<file path="src/rtl/mips_cpu_definitions.sv">
// Shared types and constants for the MIPS CPU bus interface logic.
package mips_cpu_definitions;

   typedef enum logic [1:0] {
      ARB_IDLE,
      ARB_FETCH,
      ARB_DATA
   } arb_state_t;

   localparam logic [3:0] BE_WORD = 4'b1111;

endpackage

</file>
<file path="src/rtl/mips_bus_starve_counter.sv">
// Saturating counter of arbitration losses suffered by a pending fetch.
module mips_bus_starve_counter #(
   parameter int unsigned LIMIT = 4
) (
   input  logic       clk,
   input  logic       reset,
   input  logic       inc,
   input  logic       clr,
   output logic [3:0] count,
   output logic       at_limit
);

   localparam logic [3:0] LIMIT_4 = 4'(LIMIT);

   // NOTE: state registers use non-blocking assignments so every flop samples pre-edge values.
   always_ff @(posedge clk) begin
      if (!reset) begin
         count <= '0;
      end else if (clr) begin
         count <= '0;
      end else if (inc && (count != LIMIT_4)) begin
         count <= count + 4'd1;
      end
   end

   assign at_limit = (count == LIMIT_4);

endmodule

</file>
<file path="src/rtl/mips_bus_arbiter.sv">
// Arbitrates the single Avalon master port between instruction fetch and data access.
module mips_bus_arbiter
   import mips_cpu_definitions::*;
#(
   parameter int unsigned STARVE_LIMIT = 4
) (
   input  logic        clk,
   input  logic        reset,
   input  logic [31:0] i_address,
   input  logic        i_read,
   output logic        i_waitrequest,
   output logic [31:0] i_readdata,
   input  logic [31:0] d_address,
   input  logic        d_read,
   input  logic        d_write,
   input  logic [31:0] d_writedata,
   input  logic [3:0]  d_byteenable,
   output logic        d_waitrequest,
   output logic [31:0] d_readdata,
   output logic [31:0] address,
   output logic        read,
   output logic        write,
   output logic [31:0] writedata,
   output logic [3:0]  byteenable,
   input  logic        waitrequest,
   input  logic [31:0] readdata,
   output logic        grant_data,
   output logic        protocol_error
);

   localparam logic [3:0] LIMIT_4 = 4'(STARVE_LIMIT);

   arb_state_t state;
   logic       data_req;
   logic       data_both;
   logic       fetch_wins;
   logic       starve_inc;
   logic       starve_clr;
   logic [3:0] starve_cnt;
   logic       starve_at_limit;

   assign data_req   = d_read ^ d_write;
   assign data_both  = d_read & d_write;
   assign fetch_wins = i_read && (!data_req || starve_at_limit);
   assign starve_clr = (state == ARB_IDLE) && fetch_wins;
   assign starve_inc = (state == ARB_IDLE) && i_read && data_req && (starve_cnt != LIMIT_4);

   mips_bus_starve_counter #(
      .LIMIT (STARVE_LIMIT)
   ) u_starve (
      .clk      (clk),
      .reset    (reset),
      .inc      (starve_inc),
      .clr      (starve_clr),
      .count    (starve_cnt),
      .at_limit (starve_at_limit)
   );

   always_ff @(posedge clk) begin
      if (!reset) begin
         state          <= ARB_IDLE;
         protocol_error <= 1'b0;
      end else begin
         if (data_both) protocol_error <= 1'b1;
         case (state)
            ARB_IDLE: begin
               if (fetch_wins)    state <= ARB_FETCH;
               else if (data_req) state <= ARB_DATA;
            end
            ARB_FETCH, ARB_DATA: begin
               // Grant is held until the slave accepts; a dropped request cannot abort it.
               if (!waitrequest) state <= ARB_IDLE;
            end
            default: state <= ARB_IDLE;
         endcase
      end
   end

   // NOTE: every output gets a default first so no path through the case infers a latch.
   always_comb begin
      address       = '0;
      read          = 1'b0;
      write         = 1'b0;
      writedata     = '0;
      byteenable    = '0;
      grant_data    = 1'b0;
      i_waitrequest = 1'b1;
      d_waitrequest = 1'b1;
      i_readdata    = '0;
      d_readdata    = '0;
      case (state)
         ARB_FETCH: begin
            address       = i_address;
            read          = 1'b1;
            byteenable    = BE_WORD;
            i_readdata    = readdata;
            i_waitrequest = waitrequest;
         end
         ARB_DATA: begin
            address       = d_address;
            read          = d_read;
            write         = d_write;
            writedata     = d_writedata;
            byteenable    = d_byteenable;
            grant_data    = 1'b1;
            d_readdata    = readdata;
            d_waitrequest = waitrequest;
         end
         default: ;
      endcase
   end

endmodule

</file>
<file path="config.mk">
export PLATFORM = ihp-sg13g2
export DESIGN_NAME = mips_bus_arbiter
export DESIGN_NICKNAME = d
export VERILOG_FILES = /design/src/rtl/mips_cpu_definitions.sv /design/src/rtl/mips_bus_starve_counter.sv /design/src/rtl/mips_bus_arbiter.sv
export SDC_FILE = /design/constraint.sdc
export NUM_CORES = 1
export LEC_CHECK = 0
export ABC_AREA = 1
export ABC_CLOCK_PERIOD_IN_PS = 1700
export CAP_MARGIN = 10
export CORE_ASPECT_RATIO = 0.8
export CORE_UTILIZATION = 52
export CTS_BUF_LIST = sg13g2_buf_8 sg13g2_buf_16
export CTS_CLUSTER_DIAMETER = 100
export DETAILED_ROUTE_END_ITERATION = 16
export DONT_BUFFER_PORTS = 1
export MAX_ROUTING_LAYER = Metal4
export PLACE_DENSITY = 0.67
export RECOVER_POWER = 50
export SYNTH_ARGS = -nofsm -noshare
export SYNTH_HDL_FRONTEND = slang
export SYNTH_SLANG_ARGS = --single-unit
</file>
<file path="constraint.sdc">
create_clock -name clk -period 1.7 [get_ports clk]
set_input_delay 0.17 -clock clk [delete_from_list [all_inputs] [get_ports clk]]
set_output_delay 0.17 -clock clk [all_outputs]
set_load 0.1 [all_outputs]
</file>
==> results.tsv, run 1 <==
stage	metric	value	unit
global_route	GRT Total Usage	31.2	%
timing	RSZ-0062 raised after global routing	no	
drt	wire length on Metal2	7.51	mm
power	PD cells	426	nW/um^2
drt	Vias	3203	
timing	max-fanout violation count	0	
cts	Resize count post-CTS	0	
worst_setup_path	R2R setup slack	0.58	ns
logic_synthesis	post-synthesis xor/xnor area fraction	2.64	%
floorplanning	well tap count	0	
logic_synthesis	Yosys cell types	19	
layout	Final Cell Area	4510	sq um
placed_design	port bufs	0	
drt	First DRT Iteration DRCs	431	
drt	wire per inst	40.5	um
worst_hold_path	hold crit path type	in -> reg	
power	P_leak	87.0	nW
logic_synthesis	largest family of logic cells by synthesized area	simple AND/OR/NAND/NOR gates	
logic_synthesis	Post-Synthesis Mean Instance Area	8.66	sq um
global_route	grt ovf	0	
layout	net count of the finished layout	617	
power	maximum VDD drop	5330	uV
floorplanning	die area	11600	sq um
logic_synthesis	top-area cell type share of the netlist area	19.8	%
timing	Fin Setup TNS	0	ns
worst_setup_path	CP endpoint kind	primary output	
cts	Worst-path clk slew	0.02	ns
logic_synthesis	compound-cell area share of the yosys netlist	14.8	%
drt	Metal4 wire len	3.59	mm
timing	endpoints failing hold	0	
cts	CTS sink cnt	7	
job	Max-Cap Viols	0	
floorplanning	row cnt	16	
floorplanning	Die H	100	um
timing	Max Slew Vio Count	0	
timing	min Tclk post-route	1.63	ns
cts	CTS Hold Buffers Added	0	
floorplanning	core area	4880	sq um
logic_synthesis	synth cell count leaders	inv_1, nor2_1, nand2_1	
cts	H-tree depth	1	
worst_hold_path	Hold EP	state[1]	
cts	Num CTS Buffers	3	
worst_setup_path	CP startpoint kind	flop	
drt	drc violations	0	
logic_synthesis	number of synthesized register bits	7	
worst_hold_path	worst hold stages	2	
layout	Finished Layout Cells	478	
placed_design	dpl cells	474	
worst_setup_path	worst path required time	1.53	ns
logic_synthesis	Mapped Cells	318	
logic_synthesis	Yosys top cell by area	nor2_1	
drt	via-per-instance ratio	6.70	
logic_synthesis	mapped cell area	2750	sq um
cts	clock latency on the worst-skew pair	0.12	ns
timing	Setup Viol. Count Final	0	
timing	crit share post-route	96.1	%
logic_synthesis	count leader, synth	inv_1	
worst_hold_path	HP Start	reset	
drt	DR top layer	Metal4	
drt	First-pass DRT Iterations	7	
layout	ratio of cells with drive above 1 in the final layout	18.2	%
placed_design	Post-Place Cell Area	4690	sq um
layout	n_diodes	0	
global_route	first-pass GRT wire length	26.4	mm
logic_synthesis	mux cell area share after synthesis	0	%
timing	slew margin rel.	81.5	%
logic_synthesis	Main synth FF type	dfrbpq_1	
drt	Metal3 wire len	8.26	mm
floorplanning	IO Pins	276	
cts	root buffer cell	buf_8	
floorplanning	initial core utilization	56.4	%
worst_setup_path	r2r startpoint	u_starve.count[2]	
logic_synthesis	Seq/Total Area, Yosys	12.5	%
outcome	status	finished, final reports clean	
drt	Post-Route WL	19.4	mm
placed_design	gp weighted congestion	0.967	
worst_setup_path	FF-to-FF End	u_starve.count[3]	
global_route	number of global-route vias before repair	2943	
cts	Setup Fix Bufs, Post-CTS	0	
layout	fillers	116	
timing	skew final	0.00275	ns
logic_synthesis	Yosys warning count	1	
global_route	initial antenna violation count	0	
drt	ANT nets after route	0	
cts	TritonCTS clock tree	done	
worst_setup_path	arrival time worst endpoint	1.46	ns
layout	area added between synthesis and finish	63.9	%
worst_setup_path	Setup CP Type	reg -> out	
global_route	largest net degree at the start of global routing	9	
floorplanning	Die W	116	um
worst_setup_path	Crit Path Max Fanout	8	
timing	Max Clk Rate	612	MHz
cts	Max clock buf depth	2	
logic_synthesis	Area contributors post-synth	nor2_1, inv_1, nand2_1	
placed_design	post-DP HPWL	15.8	mm
timing	Slew @ Worst Pin	0.464	ns
logic_synthesis	simple-gate share of the synthesized area	47.5	%
worst_setup_path	FF-to-FF path depth	7	
[power by group]
group	switching (mW)	total, mW	internal, mW
logic	1.17	1.48	0.308
registers	0.0160	0.255	0.239
clock network	0.0541	0.185	0.131
[critical path, cell delays in order (launching register included)]
cell	delay, ns
dfrbpq_1	0.23
inv_1	0.09
nand2_2	0.11
buf_1	0.15
buf_1	0.14
buf_1	0.13
buf_1	0.16
nor2_1	0.11
buf_4	0.20
[area by class of cell]
class	instances	area [sq um]	area share (%)
clock buffers	3	70.8	1.57
clock inverters	1	5.44	0.121
inverters	76	414	9.17
multi-input cells	216	1780	39.5
flip-flops and latches	7	343	7.60
tie cells	7	50.8	1.13
repair buffers	168	1840	40.9
[flip-flops by register name, indices dropped and copies added, names as in the netlist]
name,flops
protocol_error,1
state,2
u_starve.count,4
[layout by cell type, fill, tap and decap left out]
master,instances
nor2b_2,1
buf_2,40
nand2_1,54
a21oi_1,6
a21o_1,5
nand3_1,3
nor3_2,1
xor2_1,1
xnor2_1,4
nor2b_1,33
nor2_1,75
nand2_2,1
inv_1,77
buf_8,31
buf_4,13
dfrbpq_1,7
o21ai_1,32
buf_1,87
tiehi,7
[layer usage]
| metal | GRT usage [%] | vias up |
|---|---|---|
| Metal1 | - | 1241 |
| Metal2 | 51.9 | 1475 |
| Metal3 | 31.3 | 487 |
| Metal4 | 10.3 | 0 |
| Metal5 | - | - |
[through the flow]
stage	total power [mW]	setup slack, ns	utilization [%]	hold WS (ns)
final	1.92	0.0666	92.5	0.148
after global placement	1.70	0.455	96.2	0.276
after floorplan	1.34	0.257	-	0.260
after CTS	1.94	0.139	97.8	0.145
after detailed placement	1.74	0.359	96.2	0.272
after global routing	1.96	0.0170	92.5	0.150
[worst max-delay path by stage]
stage | cells after the start | slack (ns) | to | startpoint
5_1_grt | 8 | 0.02 | d_readdata[20] | state[0]
4_1_cts | 8 | 0.14 | d_readdata[22] | state[0]
6_report | 8 | 0.07 | d_readdata[22] | state[0]
2_1_floorplan | 5 | 0.26 | address[10] | state[1]
3_5_place_dp | 8 | 0.36 | d_readdata[29] | state[0]
3_3_place_gp | 8 | 0.45 | d_readdata[18] | state[0]
[kinds of logic after synthesis]
group	Yosys count
AND/OR/NAND/NOR	168
flip-flops	7
XOR/XNOR	5
AO/OA/AOI/OAI	43
other	1
buffers and inverters	94
No activity file was read; power rests on OpenSTA's default activity.
==> run 2, diff against run 1 <==
Settings changed: ABC_CLOCK_PERIOD_IN_PS 1700 to 1310, PLACE_DENSITY 0.67 to 0.69, SYNTH_HIERARCHICAL set to 1.
Clock period 1.7 ns to 1.31 ns, I/O delays scaled along.
==> run 2 against run 1 <==
Effect of this change: the run now fails in detailed placement; area after synthesis down 0.13%; synthesized cell count decreased by 1.9%.
==> results.tsv, run 2 <==
stage	metric	value	unit
logic_synthesis	Main synth FF type	dfrbpq_1	
logic_synthesis	Area contributors post-synth	nor2_1, inv_1, dfrbpq_1	
floorplanning	initial core utilization	56.4	%
outcome	First Err	[ERROR DPL-0038] Utilization greater than 100%, impossible to legalize	
logic_synthesis	Yosys cell types	23	
logic_synthesis	top-area cell type share of the netlist area	18.2	%
outcome	status	aborted with a tool error	
logic_synthesis	compound-cell area share of the yosys netlist	14.4	%
logic_synthesis	largest family of logic cells by synthesized area	simple AND/OR/NAND/NOR gates	
logic_synthesis	simple-gate share of the synthesized area	47.4	%
floorplanning	Die H	100	um
logic_synthesis	Mapped Cells	312	
placed_design	gp weighted congestion	0.885	
logic_synthesis	Yosys top cell by area	nor2_1	
logic_synthesis	mapped cell area	2750	sq um
logic_synthesis	count leader, synth	inv_1	
placed_design	port bufs	0	
outcome	failing step	detailed placement	
logic_synthesis	Seq/Total Area, Yosys	12.5	%
floorplanning	IO Pins	276	
logic_synthesis	synth cell count leaders	inv_1, nor2_1, nand2_1	
logic_synthesis	post-synthesis xor/xnor area fraction	0.528	%
logic_synthesis	Yosys warning count	4	
floorplanning	row cnt	16	
logic_synthesis	Post-Synthesis Mean Instance Area	8.81	sq um
floorplanning	Die W	116	um
logic_synthesis	number of synthesized register bits	7	
logic_synthesis	mux cell area share after synthesis	0	%
==> run 2: kinds of logic after synthesis <==
kind of cell / after synthesis
DFF: 7
xor gates and xnor gates: 1
and+or+nand+nor: 163
AOI/OAI and AO/OA: 42
buffers and inverters: 97
other: 2
==> run 2: per-stage QoR <==
stage                   area (sq um)  worst slack (ns)  hold WS [ns]
after floorplan                 2810           -0.0345         0.217
after global placement          5380             0.290         0.222
==> run 3, diff against run 2 <==
Settings changed: ABC_CLOCK_PERIOD_IN_PS 1310 to 1700, CORE_AREA set to 18 18 109 112, CORE_ASPECT_RATIO 0.8 to unset, CORE_UTILIZATION 52 to unset, CTS_BUF_LIST sg13g2_buf_8 sg13g2_buf_16 to unset, CTS_CLUSTER_DIAMETER 100 to unset, DIE_AREA set to 0 0 127 130, MAX_ROUTING_LAYER Metal4 to unset, PLACE_DENSITY 0.69 to unset, PLACE_DENSITY_LB_ADDON set to 0.15.
Clock period 1.31 ns to 1.7 ns, I/O delays scaled along.
==> run 3 against run 2 <==
Effect of this change: the flow now finishes without violations; synthesized cell count stayed put; area after synthesis stayed put.
==> results.tsv, run 3 <==
stage	metric	value	unit
outcome	status	finished, final reports clean	
global_route	initial antenna violation count	0	
drt	DR top layer	Metal5	
floorplanning	row cnt	24	
cts	Max clock buf depth	2	
placed_design	port bufs	0	
timing	Max Clk Rate	649	MHz
logic_synthesis	Post-Synthesis Mean Instance Area	8.81	sq um
drt	via-per-instance ratio	4.91	
worst_setup_path	r2r startpoint	state[1]	
global_route	number of global-route vias before repair	2204	
worst_setup_path	FF-to-FF End	u_starve/count[3]	
floorplanning	initial core utilization	33.4	%
logic_synthesis	post-synthesis xor/xnor area fraction	0.528	%
logic_synthesis	count leader, synth	inv_1	
cts	H-tree depth	1	
layout	net count of the finished layout	606	
layout	most common cell after layout, fill and taps aside	buf_1	
timing	slew margin rel.	81.0	%
timing	Max Slew Vio Count	0	
logic_synthesis	top-area cell type share of the netlist area	18.2	%
worst_setup_path	R2R setup slack	0.58	ns
drt	wire length on Metal2	6.63	mm
logic_synthesis	number of synthesized register bits	7	
power	maximum VDD drop	2860	uV
worst_hold_path	hold crit path type	in -> reg	
logic_synthesis	largest family of logic cells by synthesized area	simple AND/OR/NAND/NOR gates	
worst_setup_path	CP endpoint kind	primary output	
timing	min Tclk post-route	1.54	ns
logic_synthesis	compound-cell area share of the yosys netlist	14.4	%
floorplanning	well tap count	0	
power	Overall Power	1.56	mW
cts	CTS Hold Buffers Added	0	
timing	skew final	0.00105	ns
timing	max-fanout violation count	0	
global_route	largest net degree at the start of global routing	9	
logic_synthesis	mux cell area share after synthesis	0	%
logic_synthesis	Yosys cell types	23	
cts	Resize count post-CTS	0	
drt	Post-Route WL	13.0	mm
drt	First-pass DRT Iterations	4	
drt	Metal3 wire len	6.20	mm
worst_hold_path	HP Start	reset	
placed_design	gp weighted congestion	0.626	
layout	commonest cells after routing, fill and taps aside	buf_1, inv_1, nor2_1	
logic_synthesis	Yosys warning count	4	
worst_setup_path	worst path required time	1.53	ns
drt	Vias	2291	
timing	Slew @ Worst Pin	0.476	ns
timing	final hold slack	0.0945	ns
layout	Top Registers	u_starve/count: 4 flops, state: 2 flops, protocol_error: 1 flops	
logic_synthesis	Main synth FF type	dfrbpq_1	
worst_hold_path	Hold EP	state[1]	
floorplanning	Die H	130	um
logic_synthesis	Area contributors post-synth	nor2_1, inv_1, dfrbpq_1	
drt	First DRT Iteration DRCs	126	
logic_synthesis	Mapped Cells	312	
floorplanning	core area	8230	sq um
cts	CTS sink cnt	7	
layout	n_diodes	0	
timing	Setup Viol. Count Final	0	
floorplanning	IO Pins	276	
global_route	grt ovf	0	
worst_hold_path	worst hold stages	2	
logic_synthesis	mapped cell area	2750	sq um
layout	area added between synthesis and finish	45.1	%
job	Max-Cap Viols	0	
drt	ANT nets after route	0	
drt	drc violations	0	
drt	wire per inst	27.8	um
worst_setup_path	Setup CP Type	reg -> out	
logic_synthesis	simple-gate share of the synthesized area	47.4	%
layout	most flop-heavy register	u_starve/count	
worst_setup_path	FF-to-FF path depth	9	
cts	Setup Fix Bufs, Post-CTS	0	
floorplanning	Die W	127	um
timing	crit share post-route	90.6	%
timing	Fin Setup TNS	0	ns
floorplanning	die area	16500	sq um
placed_design	post-DP HPWL	12.1	mm
cts	clock latency on the worst-skew pair	0.16	ns
cts	Num CTS Buffers	3	
timing	setup ws final	0.160	ns
global_route	first-pass GRT wire length	17.9	mm
timing	RSZ-0062 raised after global routing	no	
cts	Worst-path clk slew	0.04	ns
cts	root buffer cell	buf_4	
layout	max FFs per register	4	
drt	Metal4 wire len	143	um
worst_setup_path	Crit Path Max Fanout	8	
power	P_leak	275	nW
power	PD cells	391	nW/um^2
placed_design	dpl ws	0.346	ns
global_route	GRT Total Usage	9.96	%
logic_synthesis	synth cell count leaders	inv_1, nor2_1, nand2_1	
layout	ratio of cells with drive above 1 in the final layout	17.8	%
timing	endpoints failing hold	0	
worst_setup_path	CP startpoint kind	flop	
worst_setup_path	arrival time worst endpoint	1.37	ns
cts	TritonCTS clock tree	done	
logic_synthesis	Yosys top cell by area	nor2_1	
logic_synthesis	Seq/Total Area, Yosys	12.5	%
==> run 3: cells by family after synthesis <==
| kind of cell | count (synthesis) |
|---|---|
| flip-flops | 7 |
| XOR/XNOR | 1 |
| AND/OR/NAND/NOR | 163 |
| AO/OA/AOI/OAI | 42 |
| buffers and inverters | 97 |
| other | 2 |
==> run 3: worst max path at each step <==
stage	endpoint	from	slack (ns)
finish	writedata[4]	state[0]	0.16
global route	writedata[5]	state[0]	0.04
CTS	writedata[4]	state[0]	0.16
detailed placement	writedata[4]	state[0]	0.35
global placement	writedata[11]	state[0]	0.41
floorplan	address[14]	state[1]	0.31
==> run 3: layer usage <==
metal	global-route usage [%]	up-vias
Metal5	0	-
Metal2	24.3	1039
Metal4	0	6
Metal3	16.4	38
Metal1	-	1208
==> run 3: critical path: stages, from the launching register on <==
cell	delay (ns)
dfrbpq_1	0.22
inv_1	0.05
nand2_2	0.06
buf_1	0.11
buf_1	0.16
buf_1	0.17
buf_1	0.18
nor2b_1	0.06
buf_2	0.20
==> run 3: report_power, final <==
part	switching, mW	total [mW]	internal (mW)
combinational	1.00	1.21	0.202
sequential	0.0115	0.246	0.234
clock	0.0409	0.107	0.0662
total	1.06	1.56	0.502
==> run 3: cell type report <==
class | count | area, sq um
sequential | 7 | 343
clock inverter | 1 | 5.44
clock buffer | 3 | 43.5
tie | 7 | 50.8
multi-input combinational | 206 | 1690
fill | 592 | 4240
timing repair buffer | 164 | 1420
inverter | 79 | 434
==> run 3: stage by stage <==
step | util, % | std cells | instance area (sq um)
6_report | 48.5 | 467 | 3990
5_1_grt | 48.5 | 467 | 3990
4_1_cts | 51.0 | 467 | 4190
3_5_place_dp | 50.4 | 463 | 4150
3_3_place_gp | 50.4 | 463 | 4150
2_1_floorplan | - | 317 | 2790
==> run 4, diff against run 3 <==
==> constraint.sdc (replaced) <==
create_clock -name clk -period 1.7 [get_ports clk]
set_input_delay 0.17 -clock clk [delete_from_list [all_inputs] [get_ports clk]]
set_output_delay 0.17 -clock clk [all_outputs]
set_load 0.05 [all_outputs]
==> run 4 against run 3 <==
Effect of this change: largest cell class unchanged; sequential share of layout area rose by 1.1 points; utilization fell by 5.4 points; routed wire length is 7.8% lower; setup slack better by 0.043 ns; critical endpoint is now i_readdata[29]; highest routed layer is now Metal4; final cell count shrank 6.6%; fmax is 2.9% higher; critical path depth shrank 1; clock power barely moved; die area unchanged.
==> results.tsv, run 4 (synthesized netlist as in run 3, its figures left out) <==
stage	metric	value	unit
worst_setup_path	Setup CP Type	reg -> out	
timing	Max Slew Vio Count	0	
cts	CTS Hold Buffers Added	0	
drt	First-pass DRT Iterations	4	
cts	Resize count post-CTS	0	
worst_setup_path	CP dominant cell by count	buf_1	
layout	final core utilization	43.1	%
power	Int Pwr	441	uW
worst_setup_path	slowest cell delay on critical path	0.22	ns
worst_setup_path	r2r startpoint	state[0]	
power	clock share of power	10.2	%
floorplanning	Die H	130	um
placed_design	gp weighted congestion	0.631	
worst_setup_path	worst path required time	1.53	ns
worst_setup_path	Crit Path Max Fanout	8	
layout	Top Registers	u_starve/count: 4 flops, state: 2 flops, protocol_error: 1 flops	
floorplanning	IO Pins	276	
global_route	number of global-route vias before repair	2037	
power	maximum VDD drop	3510	uV
layout	ratio of cells with drive above 1 in the final layout	3.21	%
worst_setup_path	arrival time worst endpoint	1.33	ns
floorplanning	row cnt	24	
timing	endpoints failing hold	0	
drt	wire per inst	27.5	um
cts	TritonCTS clock tree	done	
worst_setup_path	critical path, cell by cell	inv_1 -> nand2_2 -> buf_1 -> buf_1 -> buf_1 -> nor2_1 -> buf_1	
worst_setup_path	FF-to-FF End	u_starve/count[3]	
worst_hold_path	hold crit path type	in -> reg	
layout	most common cell after layout, fill and taps aside	buf_1	
layout	most flop-heavy register	u_starve/count	
timing	setup ws final	0.203	ns
worst_setup_path	CP startpoint kind	flop	
worst_setup_path	R2R setup slack	0.61	ns
worst_hold_path	Hold EP	state[1]	
global_route	initial antenna violation count	0	
layout	commonest cells after routing, fill and taps aside	buf_1, inv_1, nor2_1	
drt	drc violations	0	
power	sequential fraction of design power	22.7	%
drt	First DRT Iteration DRCs	119	
cts	CTS sink cnt	7	
power	share of total power in combinational logic	67.2	%
cts	Max clock buf depth	2	
cts	root buffer cell	buf_4	
worst_hold_path	HP Start	reset	
cts	Setup Fix Bufs, Post-CTS	0	
job	Max-Cap Viols	0	
worst_setup_path	CP endpoint kind	primary output	
floorplanning	Die W	127	um
floorplanning	core area	8230	sq um
layout	area added between synthesis and finish	29.0	%
cts	clock latency on the worst-skew pair	0.16	ns
outcome	status	finished, final reports clean	
worst_hold_path	worst hold stages	2	
power	Switching Share	58.8	%
timing	Slew @ Worst Pin	0.495	ns
floorplanning	die area	16500	sq um
power	P_leak	297	nW
global_route	grt ovf	0	
cts	Worst-path clk slew	0.04	ns
layout	max FFs per register	4	
worst_setup_path	FF-to-FF path depth	9	
cts	Num CTS Buffers	3	
layout	net count of the finished layout	575	
global_route	GRT Total Usage	9.06	%
placed_design	port bufs	0	
placed_design	Post-Place Cell Area	3530	sq um
timing	crit share post-route	88.1	%
power	PD cells	303	nW/um^2
floorplanning	initial core utilization	33.4	%
cts	H-tree depth	1	
timing	min Tclk post-route	1.50	ns
power	Sw Pwr	631	uW
layout	n_diodes	0	
drt	via-per-instance ratio	4.89	
timing	slew margin rel.	80.3	%
worst_setup_path	CP max stage cell	buf_1	
global_route	largest net degree at the start of global routing	9	
timing	max-fanout violation count	0	
placed_design	post-DP HPWL	11.3	mm
placed_design	dpl ws	0.432	ns
layout	fillers	578	
drt	ANT nets after route	0	
drt	Post-Route WL	12.0	mm
timing	Setup Viol. Count Final	0	
global_route	first-pass GRT wire length	16.4	mm
layout	FF/Latch Area	343	sq um
timing	RSZ-0062 raised after global routing	no	
floorplanning	well tap count	0	
timing	Max Clk Rate	668	MHz
timing	skew final	0.00295	ns
drt	Vias	2132	
layout	Final Cell Area	3550	sq um
timing	Fin Setup TNS	0	ns
layout	multi-input logic area	1690	sq um
==> run 4: changes by cell type in the layout (fill, tap and decap cells not counted) <==
| cell | before | now |
|---|---|---|
| inv_1 | 78 | 79 |
| buf_4 | 7 | 3 |
| buf_1 | 90 | 127 |
| buf_2 | 65 | 6 |
| buf_8 | 5 | 0 |
| inv_2 | 2 | 1 |
==> run 4: layout make-up <==
cell class,instances,share of cell area (%)
inverter,79,12.2
timing repair buffer,133,27.5
multi-input combinational,206,47.8
tie,7,1.43
sequential,7,9.67
clock buffer,3,1.23
clock inverter,1,0.154
==> run 4: worst max-delay path by stage <==
| stage | startpoint | to |
|---|---|---|
| 2_1_floorplan | state[1] | address[14] |
| 3_3_place_gp | state[0] | writedata[15] |
| 3_5_place_dp | state[0] | writedata[15] |
| 4_1_cts | state[0] | writedata[15] |
| 5_1_grt | state[0] | address[25] |
| 6_report | state[1] | i_readdata[29] |
==> run 4: through the flow <==
step	total power, mW	hold slack, ns	instances
final	1.07	0.0951	436
after global routing	1.13	0.104	436
after CTS	1.08	0.0934	436
after detailed placement	0.971	0.271	432
after global placement	0.970	0.271	432
after floorplan	0.846	0.256	317
==> run 4: layer usage <==
metal   wire length [um]  part of all wire, %  track usage [%]  up-vias
Metal1                 -                    -                -     1140
Metal3              5800                   48             15.1       45
Metal5                 0                    0                0        -
Metal2              6020                   50             21.8      947
Metal4               169                  1.4                0        0
==> run 4: power groups by stage <==
| stage | clock (mW) | sequential [mW] | combinational, mW |
|---|---|---|---|
| after floorplan | 0 | 0.244 | 0.601 |
| after global placement | 0 | 0.246 | 0.724 |
| after detailed placement | 0 | 0.246 | 0.725 |
| after CTS | 0.114 | 0.244 | 0.726 |
| after global routing | 0.120 | 0.244 | 0.762 |
| final | 0.109 | 0.243 | 0.720 |
==> run 4: critical path: cells and delay by family, from the launching register on <==
family,cells,cell delay [ns]
flip-flops,1,0.20
AND/OR/NAND/NOR,2,0.20
buffers and inverters,5,0.75
